===== src/rtl/axi_inf_write_state_core.sv =====
// rtl/axi_inf_write_state_core.sv - AXI4 single-burst write master fed from a FWFT stream FIFO
//
// Accepts one burst request at a time, issues AW, streams req_len+1 beats
// from the FIFO head onto W (wlast on the final beat), then collects B and
// reports completion.
//
// Ports:
//   axi_aclk, axi_resetn         clock, asynchronous active-low reset
//   write_req, req_len, req_addr request (sampled only while idle)
//   req_resp, req_done, req_err  one-cycle status pulses
//   pull_data, pull_data_valid   FWFT FIFO head word and not-empty flag
//   pull_data_en                 FIFO pop, asserted on each W handshake
//   axi_aw*, axi_w*, axi_b*      AXI4 write address, data and response channels
`timescale 1ns/1ps
module axi_inf_write_state_core #(
  parameter int IDSIZE = 3,
  parameter int ID     = 0,
  parameter int LSIZE  = 9,
  parameter int ASIZE  = 29,
  parameter int DSIZE  = 256
) (
  input  logic                 axi_aclk,
  input  logic                 axi_resetn,
  input  logic                 write_req,
  input  logic [LSIZE-1:0]     req_len,
  input  logic [ASIZE-1:0]     req_addr,
  output logic                 req_resp,
  output logic                 req_done,
  output logic                 req_err,
  input  logic [DSIZE-1:0]     pull_data,
  input  logic                 pull_data_valid,
  output logic                 pull_data_en,
  output logic [IDSIZE-1:0]    axi_awid,
  output logic [ASIZE-1:0]     axi_awaddr,
  output logic [LSIZE-1:0]     axi_awlen,
  output logic [2:0]           axi_awsize,
  output logic [1:0]           axi_awburst,
  output logic                 axi_awlock,
  output logic [3:0]           axi_awcache,
  output logic [2:0]           axi_awprot,
  output logic [3:0]           axi_awqos,
  output logic                 axi_awvalid,
  input  logic                 axi_awready,
  output logic [DSIZE-1:0]     axi_wdata,
  output logic [DSIZE/8-1:0]   axi_wstrb,
  output logic                 axi_wlast,
  output logic                 axi_wvalid,
  input  logic                 axi_wready,
  input  logic [IDSIZE-1:0]    axi_bid,
  input  logic [1:0]           axi_bresp,
  input  logic                 axi_bvalid,
  output logic                 axi_bready
);

  localparam logic [2:0]        AWSIZE = 3'($clog2(DSIZE / 8));
  localparam logic [IDSIZE-1:0] ID_V   = IDSIZE'(ID);

  typedef enum logic [1:0] {IDLE, AW, WDATA, WRESP} state_t;

  state_t           state, state_nxt;
  logic [LSIZE-1:0] cnt, cnt_nxt;
  logic [ASIZE-1:0] awaddr_nxt;
  logic [LSIZE-1:0] awlen_nxt;
  logic             awvalid_nxt, bready_nxt;
  logic             req_resp_nxt, req_done_nxt, req_err_nxt;
  logic             in_wdata;

  assign axi_awid    = ID_V;
  assign axi_awsize  = AWSIZE;
  assign axi_awburst = 2'b01;
  assign axi_awlock  = 1'b0;
  assign axi_awcache = 4'b0011;
  assign axi_awprot  = 3'b000;
  assign axi_awqos   = 4'b0000;
  assign axi_wstrb   = '1;

  // W channel is a straight pass-through of the FIFO head, gated by state so
  // that nothing leaks out of IDLE/AW/WRESP or during reset.
  assign in_wdata     = (state == WDATA);
  assign axi_wdata    = pull_data;
  assign axi_wvalid   = in_wdata && pull_data_valid;
  assign axi_wlast    = in_wdata && (cnt == axi_awlen);
  assign pull_data_en = axi_wvalid && axi_wready;

  always_ff @(posedge axi_aclk or negedge axi_resetn) begin
    if (!axi_resetn) begin
      state       <= IDLE;
      cnt         <= '0;
      axi_awaddr  <= '0;
      axi_awlen   <= '0;
      axi_awvalid <= 1'b0;
      axi_bready  <= 1'b0;
      req_resp    <= 1'b0;
      req_done    <= 1'b0;
      req_err     <= 1'b0;
    end else begin
      state       <= state_nxt;
      cnt         <= cnt_nxt;
      axi_awaddr  <= awaddr_nxt;
      axi_awlen   <= awlen_nxt;
      axi_awvalid <= awvalid_nxt;
      axi_bready  <= bready_nxt;
      req_resp    <= req_resp_nxt;
      req_done    <= req_done_nxt;
      req_err     <= req_err_nxt;
    end
  end

  always_comb begin
    state_nxt    = state;
    cnt_nxt      = cnt;
    awaddr_nxt   = axi_awaddr;
    awlen_nxt    = axi_awlen;
    awvalid_nxt  = axi_awvalid;
    bready_nxt   = axi_bready;
    req_resp_nxt = 1'b0;
    req_done_nxt = 1'b0;
    req_err_nxt  = 1'b0;
    case (state)
      IDLE: begin
        if (write_req) begin
          state_nxt    = AW;
          awaddr_nxt   = req_addr;
          awlen_nxt    = req_len;
          awvalid_nxt  = 1'b1;
          req_resp_nxt = 1'b1;
        end
      end
      AW: begin
        if (axi_awready) begin
          state_nxt   = WDATA;
          awvalid_nxt = 1'b0;
          cnt_nxt     = '0;
        end
      end
      WDATA: begin
        // The last beat leaves the counter at len rather than incrementing,
        // so a full 2^LSIZE-beat burst never wraps it.
        if (pull_data_en) begin
          if (axi_wlast) begin
            state_nxt  = WRESP;
            bready_nxt = 1'b1;
          end else begin
            cnt_nxt = cnt + LSIZE'(1);
          end
        end
      end
      WRESP: begin
        if (axi_bvalid) begin
          state_nxt    = IDLE;
          bready_nxt   = 1'b0;
          req_done_nxt = 1'b1;
          req_err_nxt  = (axi_bresp != 2'b00) || (axi_bid != ID_V);
        end
      end
      default: state_nxt = IDLE;
    endcase
  end

endmodule

===== config.mk =====
export PLATFORM = ihp-sg13g2
export DESIGN_NAME = axi_inf_write_state_core
export DESIGN_NICKNAME = d
export VERILOG_FILES = /design/src/rtl/axi_inf_write_state_core.sv
export SDC_FILE = /design/constraint.sdc
export NUM_CORES = 1
export LEC_CHECK = 0
export ABC_AREA = 1
export BUFFER_PORTS_ARGS = -buffer_cell sg13g2_buf_2
export CAP_MARGIN = 20
export CORE_AREA = 22 22 206 209
export CTS_CLUSTER_DIAMETER = 200
export DETAILED_ROUTE_END_ITERATION = 6
export DIE_AREA = 0 0 228 231
export GPL_ROUTABILITY_DRIVEN = 0
export HOLD_SLACK_MARGIN = 0.12
export PLACE_DENSITY = 0.62
export SYNTH_ARGS = -nofsm -noshare
export SYNTH_HDL_FRONTEND = slang
export SYNTH_SLANG_ARGS = --single-unit

===== constraint.sdc =====
create_clock -name axi_aclk -period 1.35 [get_ports axi_aclk]
set_clock_uncertainty 0.2 [all_clocks]
set_input_delay 0.135 -clock axi_aclk [delete_from_list [all_inputs] [get_ports axi_aclk]]
set_output_delay 0.135 -clock axi_aclk [all_outputs]
set_load 0.01 [all_outputs]

==> Yosys cells after proc, flatten, opt, wreduce, memory -nomap -nowiden <==
Index checks and enable logic that the tools add are counted.
{ "word_totals": {"latchBits": 0, "regBits": 54, "inputBits": 306, "ramBits": 0, "out_inout_bits": 354, "elab_cells": 58, "rom_bits": 0, "n_memories": 0} }
{ "op_classes": {"n_addsub": 1, "eq_ne": 10, "n_shift": 0, "div": 0, "magnitude_cmp": 0, "n_mul": 0, "n_reduce_logical": 15, "mux": 23, "n_bitwise": 0} }
{ "ops": {"columns": ["operator", "count"], "rows": [
  ["two-way mux 9 bit", 3],
  ["case mux 9 bit (2 select lines)", 1],
  ["!= test 2 bit (second input constant)", 6],
  ["two-way mux 1 bit", 11],
  ["two-way mux 2 bit", 5],
  ["adder 9 x 1 -> 9 bit (second input constant)", 1],
  ["equality test 9 bit", 1],
  ["case mux 2 bit (4 select lines)", 1],
  ["AND reduction 4 bit", 2],
  ["nonzero test 2 bit", 4],
  ["AND reduction 5 bit", 1],
  ["equality test 2 bit (second input constant)", 2],
  ["case mux 1 bit (2 select lines)", 2],
  ["logical AND 1 bit", 3],
  ["AND reduction 3 bit", 1],
  ["nonzero test 3 bit", 1],
  ["equality test 2 x 1 -> 1 bit (second input constant)", 1],
  ["zero test 2 bit", 1],
  ["AND reduction 2 bit", 1],
  ["logical OR 1 bit", 1]
]} }

==> Depth between registers and ports, before layout <==
Gate-level depths: netlist (run 1).
{ "logic_depth": {"word_depth": 5, "mapped_depth": 10, "depth_no_buf": 10} }

==> Worst setup path before layout (run 1) <==
No wires, ideal clock.
{ "synth_path": {"path_type": "register to register", "start": "register state[1]", "end": "register cnt[5]", "t_required_ns": 1.029, "arrival_ns": 0.959, "synth_period_minus_slack_ns": 1.280, "path_stages_with_launch": 10, "path_buffers": 0, "setup_time_ns": 0.121, "slack_ns": 0.070, "cell_sequence": "dfrbpq_1 nand2_2 inv_4 nand2_2 nor3_2 nand3_1 nand2_2 inv_4 o21ai_1 nor2b_1"} }
{ "synth_between": {"elab_chain_len": 5, "elab_cells_between_ends": 11, "cone_classes": "eq/ne: 5; mux: 1; reduce/logical: 5"} }
{ "synth_lines": {"columns": ["element", "line", "rtl"], "rows": [
  ["from (decl)", "60", "state_t state, state_nxt;"],
  ["from (signal assigned)", "97", "state <= state_nxt;"],
  ["equality test 2 bit", "79, 119", null],
  ["logical AND 1 bit", "81", "assign axi_wvalid = in_wdata && pull_data_valid;"],
  ["logical AND 1 bit", "83", "assign pull_data_en = axi_wvalid && axi_wready;"],
  ["!= test 2 bit (no line)", null, null],
  ["AND reduction 4 bit (no line)", null, null],
  ["to (signal assigned)", "98", "cnt <= cnt_nxt;"],
  ["to (decl)", "61", "logic [LSIZE-1:0] cnt, cnt_nxt;"]
]} }
Several ways; a longest one is shown, not always the timed one.
A chain may end at the register's enable or synchronous reset.

==> Worst setup path in the final report (run 1) <==
{ "layout_path": {"start": "register state[0]", "end": "register cnt[4]"} }
Same word-level chain as after synthesis.

==> summary by stage, run 1 <==
Run status
The flow ran to the end, and the final reports show no timing, DRC or antenna violations.

Global routing
The first-pass GRT wire length is ~42000 um. The overall track demand over capacity in global routing is 0.0806. The largest net degree at the start of global routing is 9. The via count of the first global-routing pass came to 3264. The number of antenna violations at the first check in global routing is 0.

For this run the aggregate overflow at the end of global routing stands at 0.

Timing
The worst max-slew margin expressed relative to the limit is 0.908. Of the available clock period, the critical path in the final layout requires 0.982. The clock period minus worst slack is 1.33 ns.

The count of pins over their slew limit is 0. In the final timing run, aggregate negative setup slack is 0 ns. The count of final hold-check violations is 0. The worst path setup slack after routing is 0.0240 ns. The transition time of the tightest slew-check pin is 0.232 ns. Setup repair after global routing could not meet its margin everywhere. The count of endpoints failing setup in the final report is 0. The number of max-fanout violations in the final report is 0. The maximum frequency from static timing analysis is 0.754 GHz.

Floorplanning
The floorplan core area is 34100 um2. 660 I/O pins were placed. The number of placement rows is 49. For this configuration, the core starts out at a cell density of 0.192. The floorplan step set the die height to 231 um.

During tapcell insertion the tool placed 0 well taps. The die covers around 53000 um2. The horizontal extent of the die is 228 um.

Placed design
Including well taps, the total number of placed cells is 380. Port buffering added 95 buffers. The wire-length estimate of the detail-placed layout is 26600 um. The post-placement worst setup slack is -0.0171 ns.

Drt
For this run, design rule violations remaining after detail routing come to 0. The Metal4 wire length is 1550 um. The number of nets still failing antenna checks after routing is 0. The Metal3 wirelength from detailed routing is 17300 um. The post-detailed-route via-to-cell ratio is roughly 5.7. Before antenna repair, the detailed router went through 4 iterations. The detailed router put a total of around 21000 um of wire on Metal2. The total vias in the final route is between 3000 and 4000. The routed length per instance is between 60 and 70 um. After detailed routing, the total wire length is 40200 um.

The initial DRC count is about 180.

Critical path
STA classifies the critical path startpoint as a flip-flop. The class of the most critical setup path is flip-flop to flip-flop. Data arrives at the worst endpoint at ~1.2 ns. The maximum fanout count along the critical path is 6.

Data on the critical path is required at its endpoint by ~1.2 ns. The worst setup path is captured at a flip-flop.

Flow run
The max-cap check violation count is 0.

Yosys
The dominant register cell in the synthesized netlist is sg13g2_dfrbpq_1. After synthesis the cells add up to 6550 um2. Summed over all instances, the cell type with the most area after synthesis is sg13g2_dfrbpq_1. Sorting the synthesized cells by how often they occur yields sg13g2_buf_1, sg13g2_dfrbpq_1, sg13g2_mux2_1.

The area fraction of the dominant cell type after synthesis is 0.404. The average instance area after synthesis is 12.7 um2. The number of warnings issued by yosys is 1. The number of instances in the synthesized netlist is between 500 and 600. The flip-flop and latch count after synthesis is 54. By area the synthesized netlist is led by sg13g2_dfrbpq_1, sg13g2_buf_1, sg13g2_mux2_1, sg13g2_nand2_1, sg13g2_nor2_1. For this run, the register share of the synthesized area comes to 0.404. The synthesized netlist contains 23 unique library cells. The most common cell in the synthesized netlist is sg13g2_buf_1.

Final layout
The area growth from synthesis to layout is 45.3%. Once layout is complete, the cells apart from fillers number about 600. The total of fill cells in the finished design is 2233.

The fraction of final layout cells with drive strength greater than 1 is 0.232. The final layout contains 910 nets. The antenna diode count is 0.

Clocking
The maximum buffer depth of the clock tree is 2. TritonCTS created 9 clock buffers. Clock-pin slew was measured on the worst setup and hold paths at 0.03 ns. The insertion delay to the later sink of the worst-skew pair is 0.18 ns. CTS placed an instance of sg13g2_buf_8 at the clock tree root. The TritonCTS clock tree is built.

The clock net in this run drives a total of between 50 and 60 sinks. The H-tree depth reported by CTS is 3.

Power
The cell area power density is 742 nW/um2. VDD sags by at most 0.00817 V. Total power for the finished layout comes to a little over 7000 uW. The static leakage is 1.63 uW.

Min path
The path class of the tightest hold or removal check is primary input to primary output.
cells by family (layout without fill, tap and decap cells):
logic type,count (synthesis),count (layout),share of synthesized area
buffers and inverters,330,370,0.363
and+or+nand+nor,66,66,0.0865
DFF,54,54,0.404
muxes,37,37,0.103
AOI/OAI and AO/OA,17,17,0.0236
xor gates and xnor gates,8,8,0.0177
other,2,52,0.00222
path summary, 6_finish.rpt:
| check | slack (ns) | endpoint | cells after the start | startpoint |
|---|---|---|---|---|
| setup / recovery | 0.02 | cnt[4] | 10 | state[0] |
| hold / removal | 0.07 | axi_wdata[218] | 0 | pull_data[218] |
| setup reg to reg | 0.02 | cnt[4] | 10 | state[0] |
| hold reg to reg | 0.10 | axi_bready | 2 | axi_bready |
| max in group asynchronous | 0.25 | axi_awaddr[3] | 4 | axi_resetn |
| min in group asynchronous | 0.35 | axi_awlen[2] | 2 | axi_resetn |
registers in the layout (all words and copies together) (netlist names):
register / flops
req_done: 1
axi_bready: 1
axi_awvalid: 1
state: 2
cnt: 9
req_resp: 1
axi_awlen: 9
axi_awaddr: 29
req_err: 1
critical path: stages (launching register included):
cell	delay, ns
sg13g2_dfrbpq_2	0.19
sg13g2_inv_4	0.03
sg13g2_nand2_2	0.09
sg13g2_nor3_2	0.12
sg13g2_nor2_2	0.07
sg13g2_nor3_2	0.08
sg13g2_nand2_2	0.13
sg13g2_inv_4	0.06
sg13g2_buf_4	0.10
sg13g2_nand2b_1	0.06
sg13g2_a21oi_1	0.07
stage by stage:
step / utilization / cell area, um2 / hold slack [ns]
after floorplan: - / 6910 / 0.0320
after global placement: 0.170 / 5800 / 0.0700
after detailed placement: 0.170 / 5800 / 0.0700
after CTS: 0.226 / 7690 / 0.0702
after global routing: 0.279 / 9510 / 0.0720
final: 0.279 / 9510 / 0.0703
placed cells by master, fill, tap and decap left out, drive strengths merged:
| cell type | netlist | layout |
|---|---|---|
| nand2b | 3 | 3 |
| dfrbpq | 54 | 54 |
| nand3 | 4 | 4 |
| tielo | 1 | 15 |
| inv | 18 | 20 |
| buf | 312 | 148 |
| or2 | 1 | 1 |
| nor2 | 20 | 20 |
| o21ai | 3 | 3 |
| nor3 | 7 | 7 |
| dlygate4sd3 | 0 | 202 |
| nor4 | 1 | 1 |
| mux2 | 37 | 37 |
| a21oi | 14 | 14 |
| tiehi | 1 | 37 |
| nor2b | 5 | 5 |
| nand4 | 3 | 3 |
| nand2 | 22 | 22 |
| xnor2 | 6 | 6 |
| xor2 | 2 | 2 |
metal layers:
metal | up-vias | part of all wire | GRT usage
Metal5 | - | 0.00025 | 0.00516
Metal1 | 1476 | - | -
Metal2 | 1806 | 0.53 | 0.191
Metal4 | 6 | 0.039 | 0.0141
Metal3 | 136 | 0.43 | 0.120
area by class of cell:
cell class                      count  area, um2  area share
Sequential cell                    54       2650       0.279
Tie cell                           52        377      0.0397
Multi-Input combinational cell    128       1570       0.165
Timing Repair Buffer              341       4580       0.481
Clock buffer                        9        212      0.0223
Clock inverter                      2       10.9     0.00114
Inverter                           18        114      0.0120
what timing repair did:
action,4_1_cts,5_1_grt
endpoints found under the setup margin,6,12
pin swaps,1,5
hold buffers,101,101
hold endpoints to repair,307,200
cloned,0,0
gates resized for setup,1,22
setup buffers,2,9
report_power, final:
part | switching (uW) | internal, uW | total (uW)
registers | 245 | 3120 | 3370
logic | 1260 | 1530 | 2800
clock network | 395 | 495 | 892
Power figures use the tool's default switching activity.
==> run 2, diff against run 1 <==
CTS_BUF_LIST = sg13g2_buf_16   (was default)
==> summary by stage, run 2 (synthesized netlist as in run 1, its figures left out) <==
Run status
Run status: finished clean (unchanged).

Global routing
The overall track demand over capacity in global routing was 0.0806 (about the same). The first-pass GRT wire length was 41500 um (about the same). The remaining global-route overflow is 0 (unchanged). The Metal4 track demand over resource in global routing came to 0.0141 (unchanged). The number of antenna violations at the first check in global routing is 0 (unchanged).

The Metal2 routing resource usage after global routing was 0.190 (was 0.191). The largest net degree at the start of global routing is 9 (unchanged). The layer with the highest usage after global routing is Metal2 (unchanged). The global routing usage on Metal3 is 0.121 (was 0.120). The via count of the first global-routing pass is 3259 (was 3264).

Final layout
The fraction of the core area covered by cells at the end of the flow is 0.284 (was 0.279). The area growth from synthesis to layout is 47.5% (was 45.3%). The post-layout instance count excluding filler cells was 602 (was 604). The fraction of final layout cells with drive strength greater than 1 came to 0.223 (was 0.232). Biggest registers after layout: axi_awaddr: 29 flops, axi_awlen: 9 flops, cnt: 9 flops (unchanged). The number of flip-flops in the largest register was 29 (unchanged).

The number of nets in the layout is 908 (was 910). The leading cell type in the layout, fill and taps excluded was sg13g2_dlygate4sd3_1 (unchanged). Most frequent cells in the layout: sg13g2_dlygate4sd3_1, sg13g2_buf_2, sg13g2_dfrbpq_1 (unchanged). The total non-filler cell area in the finished layout is 9650 um2 (was 9510 um2). The register containing the most flip-flops in the final layout is axi_awaddr (unchanged).

The antenna diode count is 0 (unchanged).

Drt
The post-detailed-route via-to-cell ratio came to 5.64 (was 5.67). The total vias in the final route came to 3394 (was 3424). The routed length per instance was 66.7 um (was 66.6 um). The sum of routed wire length over all layers is 40200 um (about the same).

The initial DRC count came to 139 (was 183). The number of detailed-routing iterations run before antenna repair is 4 (unchanged). The number of nets still failing antenna checks after routing came to 0 (unchanged).

The remaining design rule violation count is 0 (unchanged).

Floorplanning
The number of tapcells is 0 (unchanged). The floorplan core area is 34100 um2 (unchanged). The number of I/O pins is 660 (unchanged).

The area of the die is 52700 um2 (unchanged). The number of placement rows is 49 (unchanged). The horizontal extent of the die is 228 um (unchanged). The initial core utilization came to 0.192 (unchanged). The die boundary height came to 231 um (unchanged).

Critical path
The master of the slowest instance on the critical path is sg13g2_dfrbpq_2 (unchanged). The class of the most critical setup path was flip-flop to flip-flop (unchanged). The critical path required time is 1.19 ns (was 1.20 ns). The arrival time of the worst setup path is 1.18 ns (about the same). The startpoint class of the critical path is a flip-flop (unchanged). The worst stage delay on the critical path is 0.19 ns (about the same).

Crit path cell chain: inv_4 > nand2_2 > nor3_2 > nor2_2 > nor3_2 > nand2_2 > inv_4 > buf_2 > nand2b_1 > a21oi_1 (was inv_4 > nand2_2 > nor3_2 > nor2_2 > nor3_2 > nand2_2 > inv_4 > buf_4 > nand2b_1 > a21oi_1). The endpoint type of the worst setup path is a flip-flop (unchanged). The maximum fanout count along the critical path is 6 (unchanged).

Timing
The transition time of the tightest slew-check pin came to 0.225 ns (was 0.232 ns). The worst max-slew margin expressed relative to the limit came to 0.910 (was 0.908). The number of max-fanout violations in the final report came to 0 (unchanged). Setup repair after global routing missed its margin: true (unchanged). The total negative setup slack is 0 ns (unchanged). The count of endpoints failing setup in the final report came to 0 (unchanged). The clock period minus worst slack is 1.34 ns (was 1.33 ns).

The count of pins over their slew limit is 0 (unchanged). The maximum frequency from static timing analysis came to 0.745 GHz (was 0.754 GHz). The count of final hold-check violations is 0 (unchanged). The post-route fraction of the period consumed by the critical path was 0.994 (was 0.982).

Power
The cell area power density is 779 nW/um2 (was 742 nW/um2). The highest ir drop seen on vdd came to 0.00798 V (was 0.00817 V). The static leakage is 1.63 uW (about the same).

Flow run
The max-cap check violation count is 0 (unchanged).

Min path
The classification of the worst-slack hold path is primary input to primary output (unchanged).

Clocking
The H-tree depth reported by CTS came to 3 (unchanged). The insertion delay to the later sink of the worst-skew pair is 0.17 ns (was 0.18 ns). The clock tree root buffer cell is sg13g2_buf_16 (was sg13g2_buf_8). The TritonCTS sink count is 54 (unchanged).

The TritonCTS clock tree is built (unchanged). The CTS buffer count is 9 (unchanged). The clock-pin transition on the worst setup and hold timing paths was 0.02 ns (was 0.03 ns). The maximum buffer depth of the clock tree was 2 (unchanged).

Placed design
The sum of net half-perimeters after detailed placement came to 26600 um (unchanged). The post-placement cell area is 5800 um2 (unchanged). The cell total after placement is 380 (unchanged). The number of I/O port buffers came to 95 (unchanged).
==> run 2: cell type report <==
type / count / area [um2]
fillers: 2215 / 24400
repair buffers: 339 / 4550
flip-flops and latches: 54 / 2650
multi-input cells: 128 / 1550
clock buffers: 9 / 408
tie cells: 52 / 377
inverters: 18 / 114
clock inverters: 2 / 10.9
==> run 2: report_power, final <==
part	switching (uW)	total, uW	internal [uW]
Combinational	1230	2710	1470
Sequential	242	3370	3120
Clock	469	1440	973
Total	1940	7520	5570
==> run 2: final timing paths <==
| kind | startpoint | endpoint | slack [ns] | depth (start not counted) |
|---|---|---|---|---|
| setup / recovery | state[0] | cnt[7] | 0.008 | 10 |
| hold / removal | pull_data[218] | axi_wdata[218] | 0.07 | 0 |
| setup reg to reg | state[0] | cnt[7] | 0.008 | 10 |
| hold reg to reg | axi_bready | axi_bready | 0.10 | 2 |
| max in group asynchronous | axi_resetn | axi_awaddr[3] | 0.24 | 4 |
| min in group asynchronous | axi_resetn | axi_awlen[2] | 0.36 | 2 |
==> run 2: metrics by stage <==
stage / total power, uW / worst slack (ns) / hold WS, ns
global placement: 5460 / 0.0431 / 0.0700
detailed placement: 5470 / -0.0171 / 0.0700
global route: 7870 / -0.0531 / 0.0720
finish: 7520 / 0.00805 / 0.0703
floorplan: 4770 / 0.0700 / 0.0320
CTS: 7160 / 0.00143 / 0.0702
==> run 2: timing repair <==
action | CTS | global route
resized for setup | 1 | 14
setup buffers | 0 | 9
endpoints found under the hold margin | 307 | 199
hold buffers | 101 | 101
pin swaps | 1 | 4
setup endpoints to repair | 5 | 12
==> run 2: layer usage <==
metal,wire length (um),up-vias,share of wire
Metal5,0,-,0
Metal4,1660,0,0.041
Metal3,17300,128,0.43
Metal2,21200,1791,0.53
Metal1,-,1475,-
==> run 2: worst max-delay path, delay by kind of cell (launching register included) <==
| family | cells | cell delay [ns] |
|---|---|---|
| compound gates | 1 | 0.07 |
| buf+inv | 3 | 0.17 |
| flops | 1 | 0.19 |
| simple gates | 6 | 0.59 |
==> run 3, diff against run 2 <==
ABC_AREA = default   (was 1)
CORE_AREA = 22 22 205 208   (was 22 22 206 209)
DIE_AREA = 0 0 227 230   (was 0 0 228 231)
==> summary by stage, run 3 <==
Critical path
The critical path required time came to 1.20 ns (was 1.19 ns). The worst stage delay on the critical path was 0.37 ns (was 0.19 ns). The count of buffer and inverter cells on the critical path was 3 (unchanged). The master of the slowest instance on the critical path was sg13g2_dlygate4sd3_1 (was sg13g2_dfrbpq_2). The most used cell along the critical path is sg13g2_dlygate4sd3_1.

The cell type group with the largest total delay on the critical path is buffers and inverters (was simple AND/OR/NAND/NOR gates). Crit path cell chain: dlygate4sd3_1 > buf_2 > and2_1 > nand2_1 > a21oi_1 > dlygate4sd3_1 (was inv_4 > nand2_2 > nor3_2 > nor2_2 > nor3_2 > nand2_2 > inv_4 > buf_2 > nand2b_1 > a21oi_1). The startpoint class of the critical path is a primary input (was flip-flop).

The endpoint type of the worst setup path is a flip-flop (unchanged). The maximum fanout count along the critical path is 3 (was 6). The arrival time of the worst setup path came to 1.18 ns (about the same). The class of the most critical setup path was primary input to flip-flop (was flip-flop to flip-flop).

Global routing
The via count of the first global-routing pass came to 3282 (was 3259). The number of antenna violations at the first check in global routing was 0 (unchanged). The remaining global-route overflow is 0 (unchanged).

The first-pass GRT wire length was 36200 um (was 41500 um). The largest net degree at the start of global routing is 9 (unchanged). The overall track demand over capacity in global routing is 0.0699 (was 0.0806).

Power
The switching share of power is 0.236 (was 0.259). The highest ir drop seen on vdd is 0.0204 V (was 0.00798 V). The sequential group share of total power came to 0.480 (was 0.448). The clock network fraction of total power is 0.207 (was 0.192). The static leakage is 1.63 uW (about the same). The combinational share of power is 0.314 (was 0.360). The total internal power is 5330 uW (was 5570 uW). The switching component of the power is 1640 uW (was 1940 uW).

The cell area power density came to 731 nW/um2 (was 779 nW/um2).

Drt
The highest routing layer actually used is Metal5 (was Metal4). The Metal4 wire length came to 1330 um (was 1660 um). The routed length per instance is 62.9 um (was 66.7 um). The post-detailed-route via-to-cell ratio came to 5.60 (was 5.64). The number of nets still failing antenna checks after routing is 0 (unchanged). The initial DRC count is 196 (was 139). The routed length on Metal2 is 19000 um (was 21200 um). The Metal3 wirelength from detailed routing is 15300 um (was 17300 um). The remaining design rule violation count is 0 (unchanged). The total vias in the final route is 3213 (was 3394). The sum of routed wire length over all layers was 36100 um (was 40200 um).

The number of detailed-routing iterations run before antenna repair is 4 (unchanged).

Yosys
The largest family of logic cells by synthesized area is buffers and inverters (unchanged). The cell taking the most area after synthesis is sg13g2_dfrbpq_1 (unchanged). The netlist area before placement came to 6460 um2 (was 6550 um2). The area share of and/or/nand/nor cells after synthesis is 0.0579 (was 0.0865). The sequential element share of the synthesized area was 0.410 (was 0.404).

The proportion of synthesized area in mux cells came to 0.107 (was 0.103). The unique cell type count in the Yosys netlist came to 32 (was 23). Commonest cells in the synthesized netlist: sg13g2_buf_1, sg13g2_dfrbpq_1, sg13g2_mux2_1 (unchanged). The average instance area after synthesis is 13.3 um2 (was 12.7 um2).

The number of instances in the synthesized netlist is 485 (was 514). Top cells by area in the synthesized netlist: sg13g2_dfrbpq_1, sg13g2_buf_1, sg13g2_mux2_1, sg13g2_xnor2_1, sg13g2_a21oi_1 (was sg13g2_dfrbpq_1, sg13g2_buf_1, sg13g2_mux2_1, sg13g2_nand2_1, sg13g2_nor2_1). The share of the synthesized netlist area taken by xor and xnor gates is 0.0202 (was 0.0177). The number of warnings issued by yosys is 1 (unchanged). The most numerous cell in the Yosys netlist is sg13g2_buf_1 (unchanged).

The dominant register cell in the synthesized netlist is sg13g2_dfrbpq_1 (unchanged). The area fraction of the dominant cell type after synthesis came to 0.410 (was 0.404). The complex-gate fraction of the synthesized area came to 0.0368 (was 0.0236). The flip-flop and latch count after synthesis came to 54 (unchanged).

Timing
The worst hold margin is 0.0702 ns (was 0.0703 ns). The number of max-fanout violations in the final report is 0 (unchanged). The maximum frequency from static timing analysis came to 0.749 GHz (was 0.745 GHz). The worst max-slew margin expressed relative to the limit is 0.899 (was 0.910). The count of pins over their slew limit is 0 (unchanged). The count of endpoints failing setup in the final report is 0 (unchanged). The total negative setup slack was 0 ns (unchanged). The transition time of the tightest slew-check pin was 0.252 ns (was 0.225 ns). The clock period minus worst slack is 1.34 ns (about the same). The post-route fraction of the period consumed by the critical path is 0.989 (was 0.994). The count of final hold-check violations is 0 (unchanged). Setup repair after global routing missed its margin: true (unchanged). The worst path setup slack after routing came to 0.0145 ns (was 0.00805 ns).

Clocking
The CTS buffer count came to 9 (unchanged). The insertion delay to the later sink of the worst-skew pair is 0.17 ns (about the same). The H-tree depth reported by CTS was 3 (unchanged). The maximum buffer depth of the clock tree is 2 (unchanged). The TritonCTS sink count was 54 (unchanged). The clock-pin transition on the worst setup and hold timing paths is 0.02 ns (about the same). The clock tree root buffer cell is sg13g2_buf_16 (unchanged). The TritonCTS clock tree is built (unchanged).

Floorplanning
The number of I/O pins was 660 (unchanged). The number of tapcells is 0 (unchanged). The number of placement rows is 49 (unchanged). The area of the die came to 52200 um2 (was 52700 um2). The die boundary height came to 230 um (was 231 um). The horizontal extent of the die is 227 um (was 228 um).

The floorplan core area was 33900 um2 (was 34100 um2). The initial core utilization is 0.191 (was 0.192).

Final layout
The number of flip-flops in the largest register was 29 (unchanged). The leading cell type in the layout, fill and taps excluded is sg13g2_dlygate4sd3_1 (unchanged). The total non-filler cell area in the finished layout is 9540 um2 (was 9650 um2). The fraction of final layout cells with drive strength greater than 1 is 0.225 (was 0.223). The area growth from synthesis to layout came to 47.6% (was 47.5%).

The antenna diode count was 0 (unchanged). Most frequent cells in the layout: sg13g2_dlygate4sd3_1, sg13g2_buf_2, sg13g2_dfrbpq_1 (unchanged). The number of nets in the layout came to 880 (was 908).

The register containing the most flip-flops in the final layout was axi_awaddr (unchanged). Biggest registers after layout: axi_awaddr: 29 flops, axi_awlen: 9 flops, cnt: 9 flops (unchanged). The post-layout instance count excluding filler cells is 574 (was 602).

Min path
The classification of the worst-slack hold path was primary input to primary output (unchanged).

Run status
Run status: finished clean (unchanged).

Placed design
The post-placement cell area is 5740 um2 (was 5800 um2). The number of I/O port buffers came to 95 (unchanged). The post-placement worst setup slack is 0.0339 ns (was -0.0171 ns). The sum of net half-perimeters after detailed placement is 22400 um (was 26600 um). The cell total after placement is 355 (was 380).

Flow run
The max-cap check violation count is 0 (unchanged).
run 3: repair_timing:
item / CTS / global route
gates cloned: 0 / 0
hold endpoints to repair: 310 / 199
hold buffers: 101 / 101
gates resized for setup: 4 / 5
setup buffers: 3 / 3
endpoints found under the setup margin: 1 / 12
pin swaps: 4 / 14
run 3: logic make-up after synthesis:
| kind of cell | Yosys count |
|---|---|
| mux | 38 |
| simple gates | 34 |
| other cells | 2 |
| flops | 54 |
| compound gates | 25 |
| xor+xnor | 9 |
| buf+inv | 323 |
run 3: final cells by class:
type                            count  area (um2)
Clock inverter                      2        10.9
Fill cell                        2202       24300
Inverter                            9        54.4
Tie cell                           52         377
Sequential cell                    54        2660
Multi-Input combinational cell    106        1430
Timing Repair Buffer              342        4600
Clock buffer                        9         408
run 3: power by group through the flow:
stage	Combinational [uW]	Sequential [uW]	Clock [uW]
floorplan	977	3440	0
global route	2360	3410	1520
detailed placement	1680	3340	0
CTS	1920	3330	1470
finish	2190	3340	1440
global placement	1680	3340	0
run 3: final timing paths:
| path | endpoint | cells after the start | startpoint | slack (ns) |
|---|---|---|---|---|
| min in group asynchronous | axi_awlen[6] | 2 | axi_resetn | 0.39 |
| worst max register to register | cnt[4] | 7 | axi_awlen[4] | 0.05 |
| worst max-delay path | req_err | 6 | axi_bvalid | 0.01 |
| worst min register to register | axi_bready | 2 | axi_bready | 0.11 |
| worst min-delay path | axi_wdata[129] | 0 | pull_data[129] | 0.07 |
| max in group asynchronous | axi_awaddr[24] | 3 | axi_resetn | 0.23 |
run 3: layer usage:
layer / vias up / GRT usage
Metal1: 1417 / -
Metal3: 119 / 0.106
Metal5: - / 0.00778
Metal2: 1665 / 0.155
Metal4: 12 / 0.0175
run 3: per-stage QoR:
step	utilization	power (uW)
2_1_floorplan	-	4420
3_3_place_gp	0.170	5010
3_5_place_dp	0.170	5030
4_1_cts	0.232	6720
5_1_grt	0.282	7290
6_report	0.282	6970
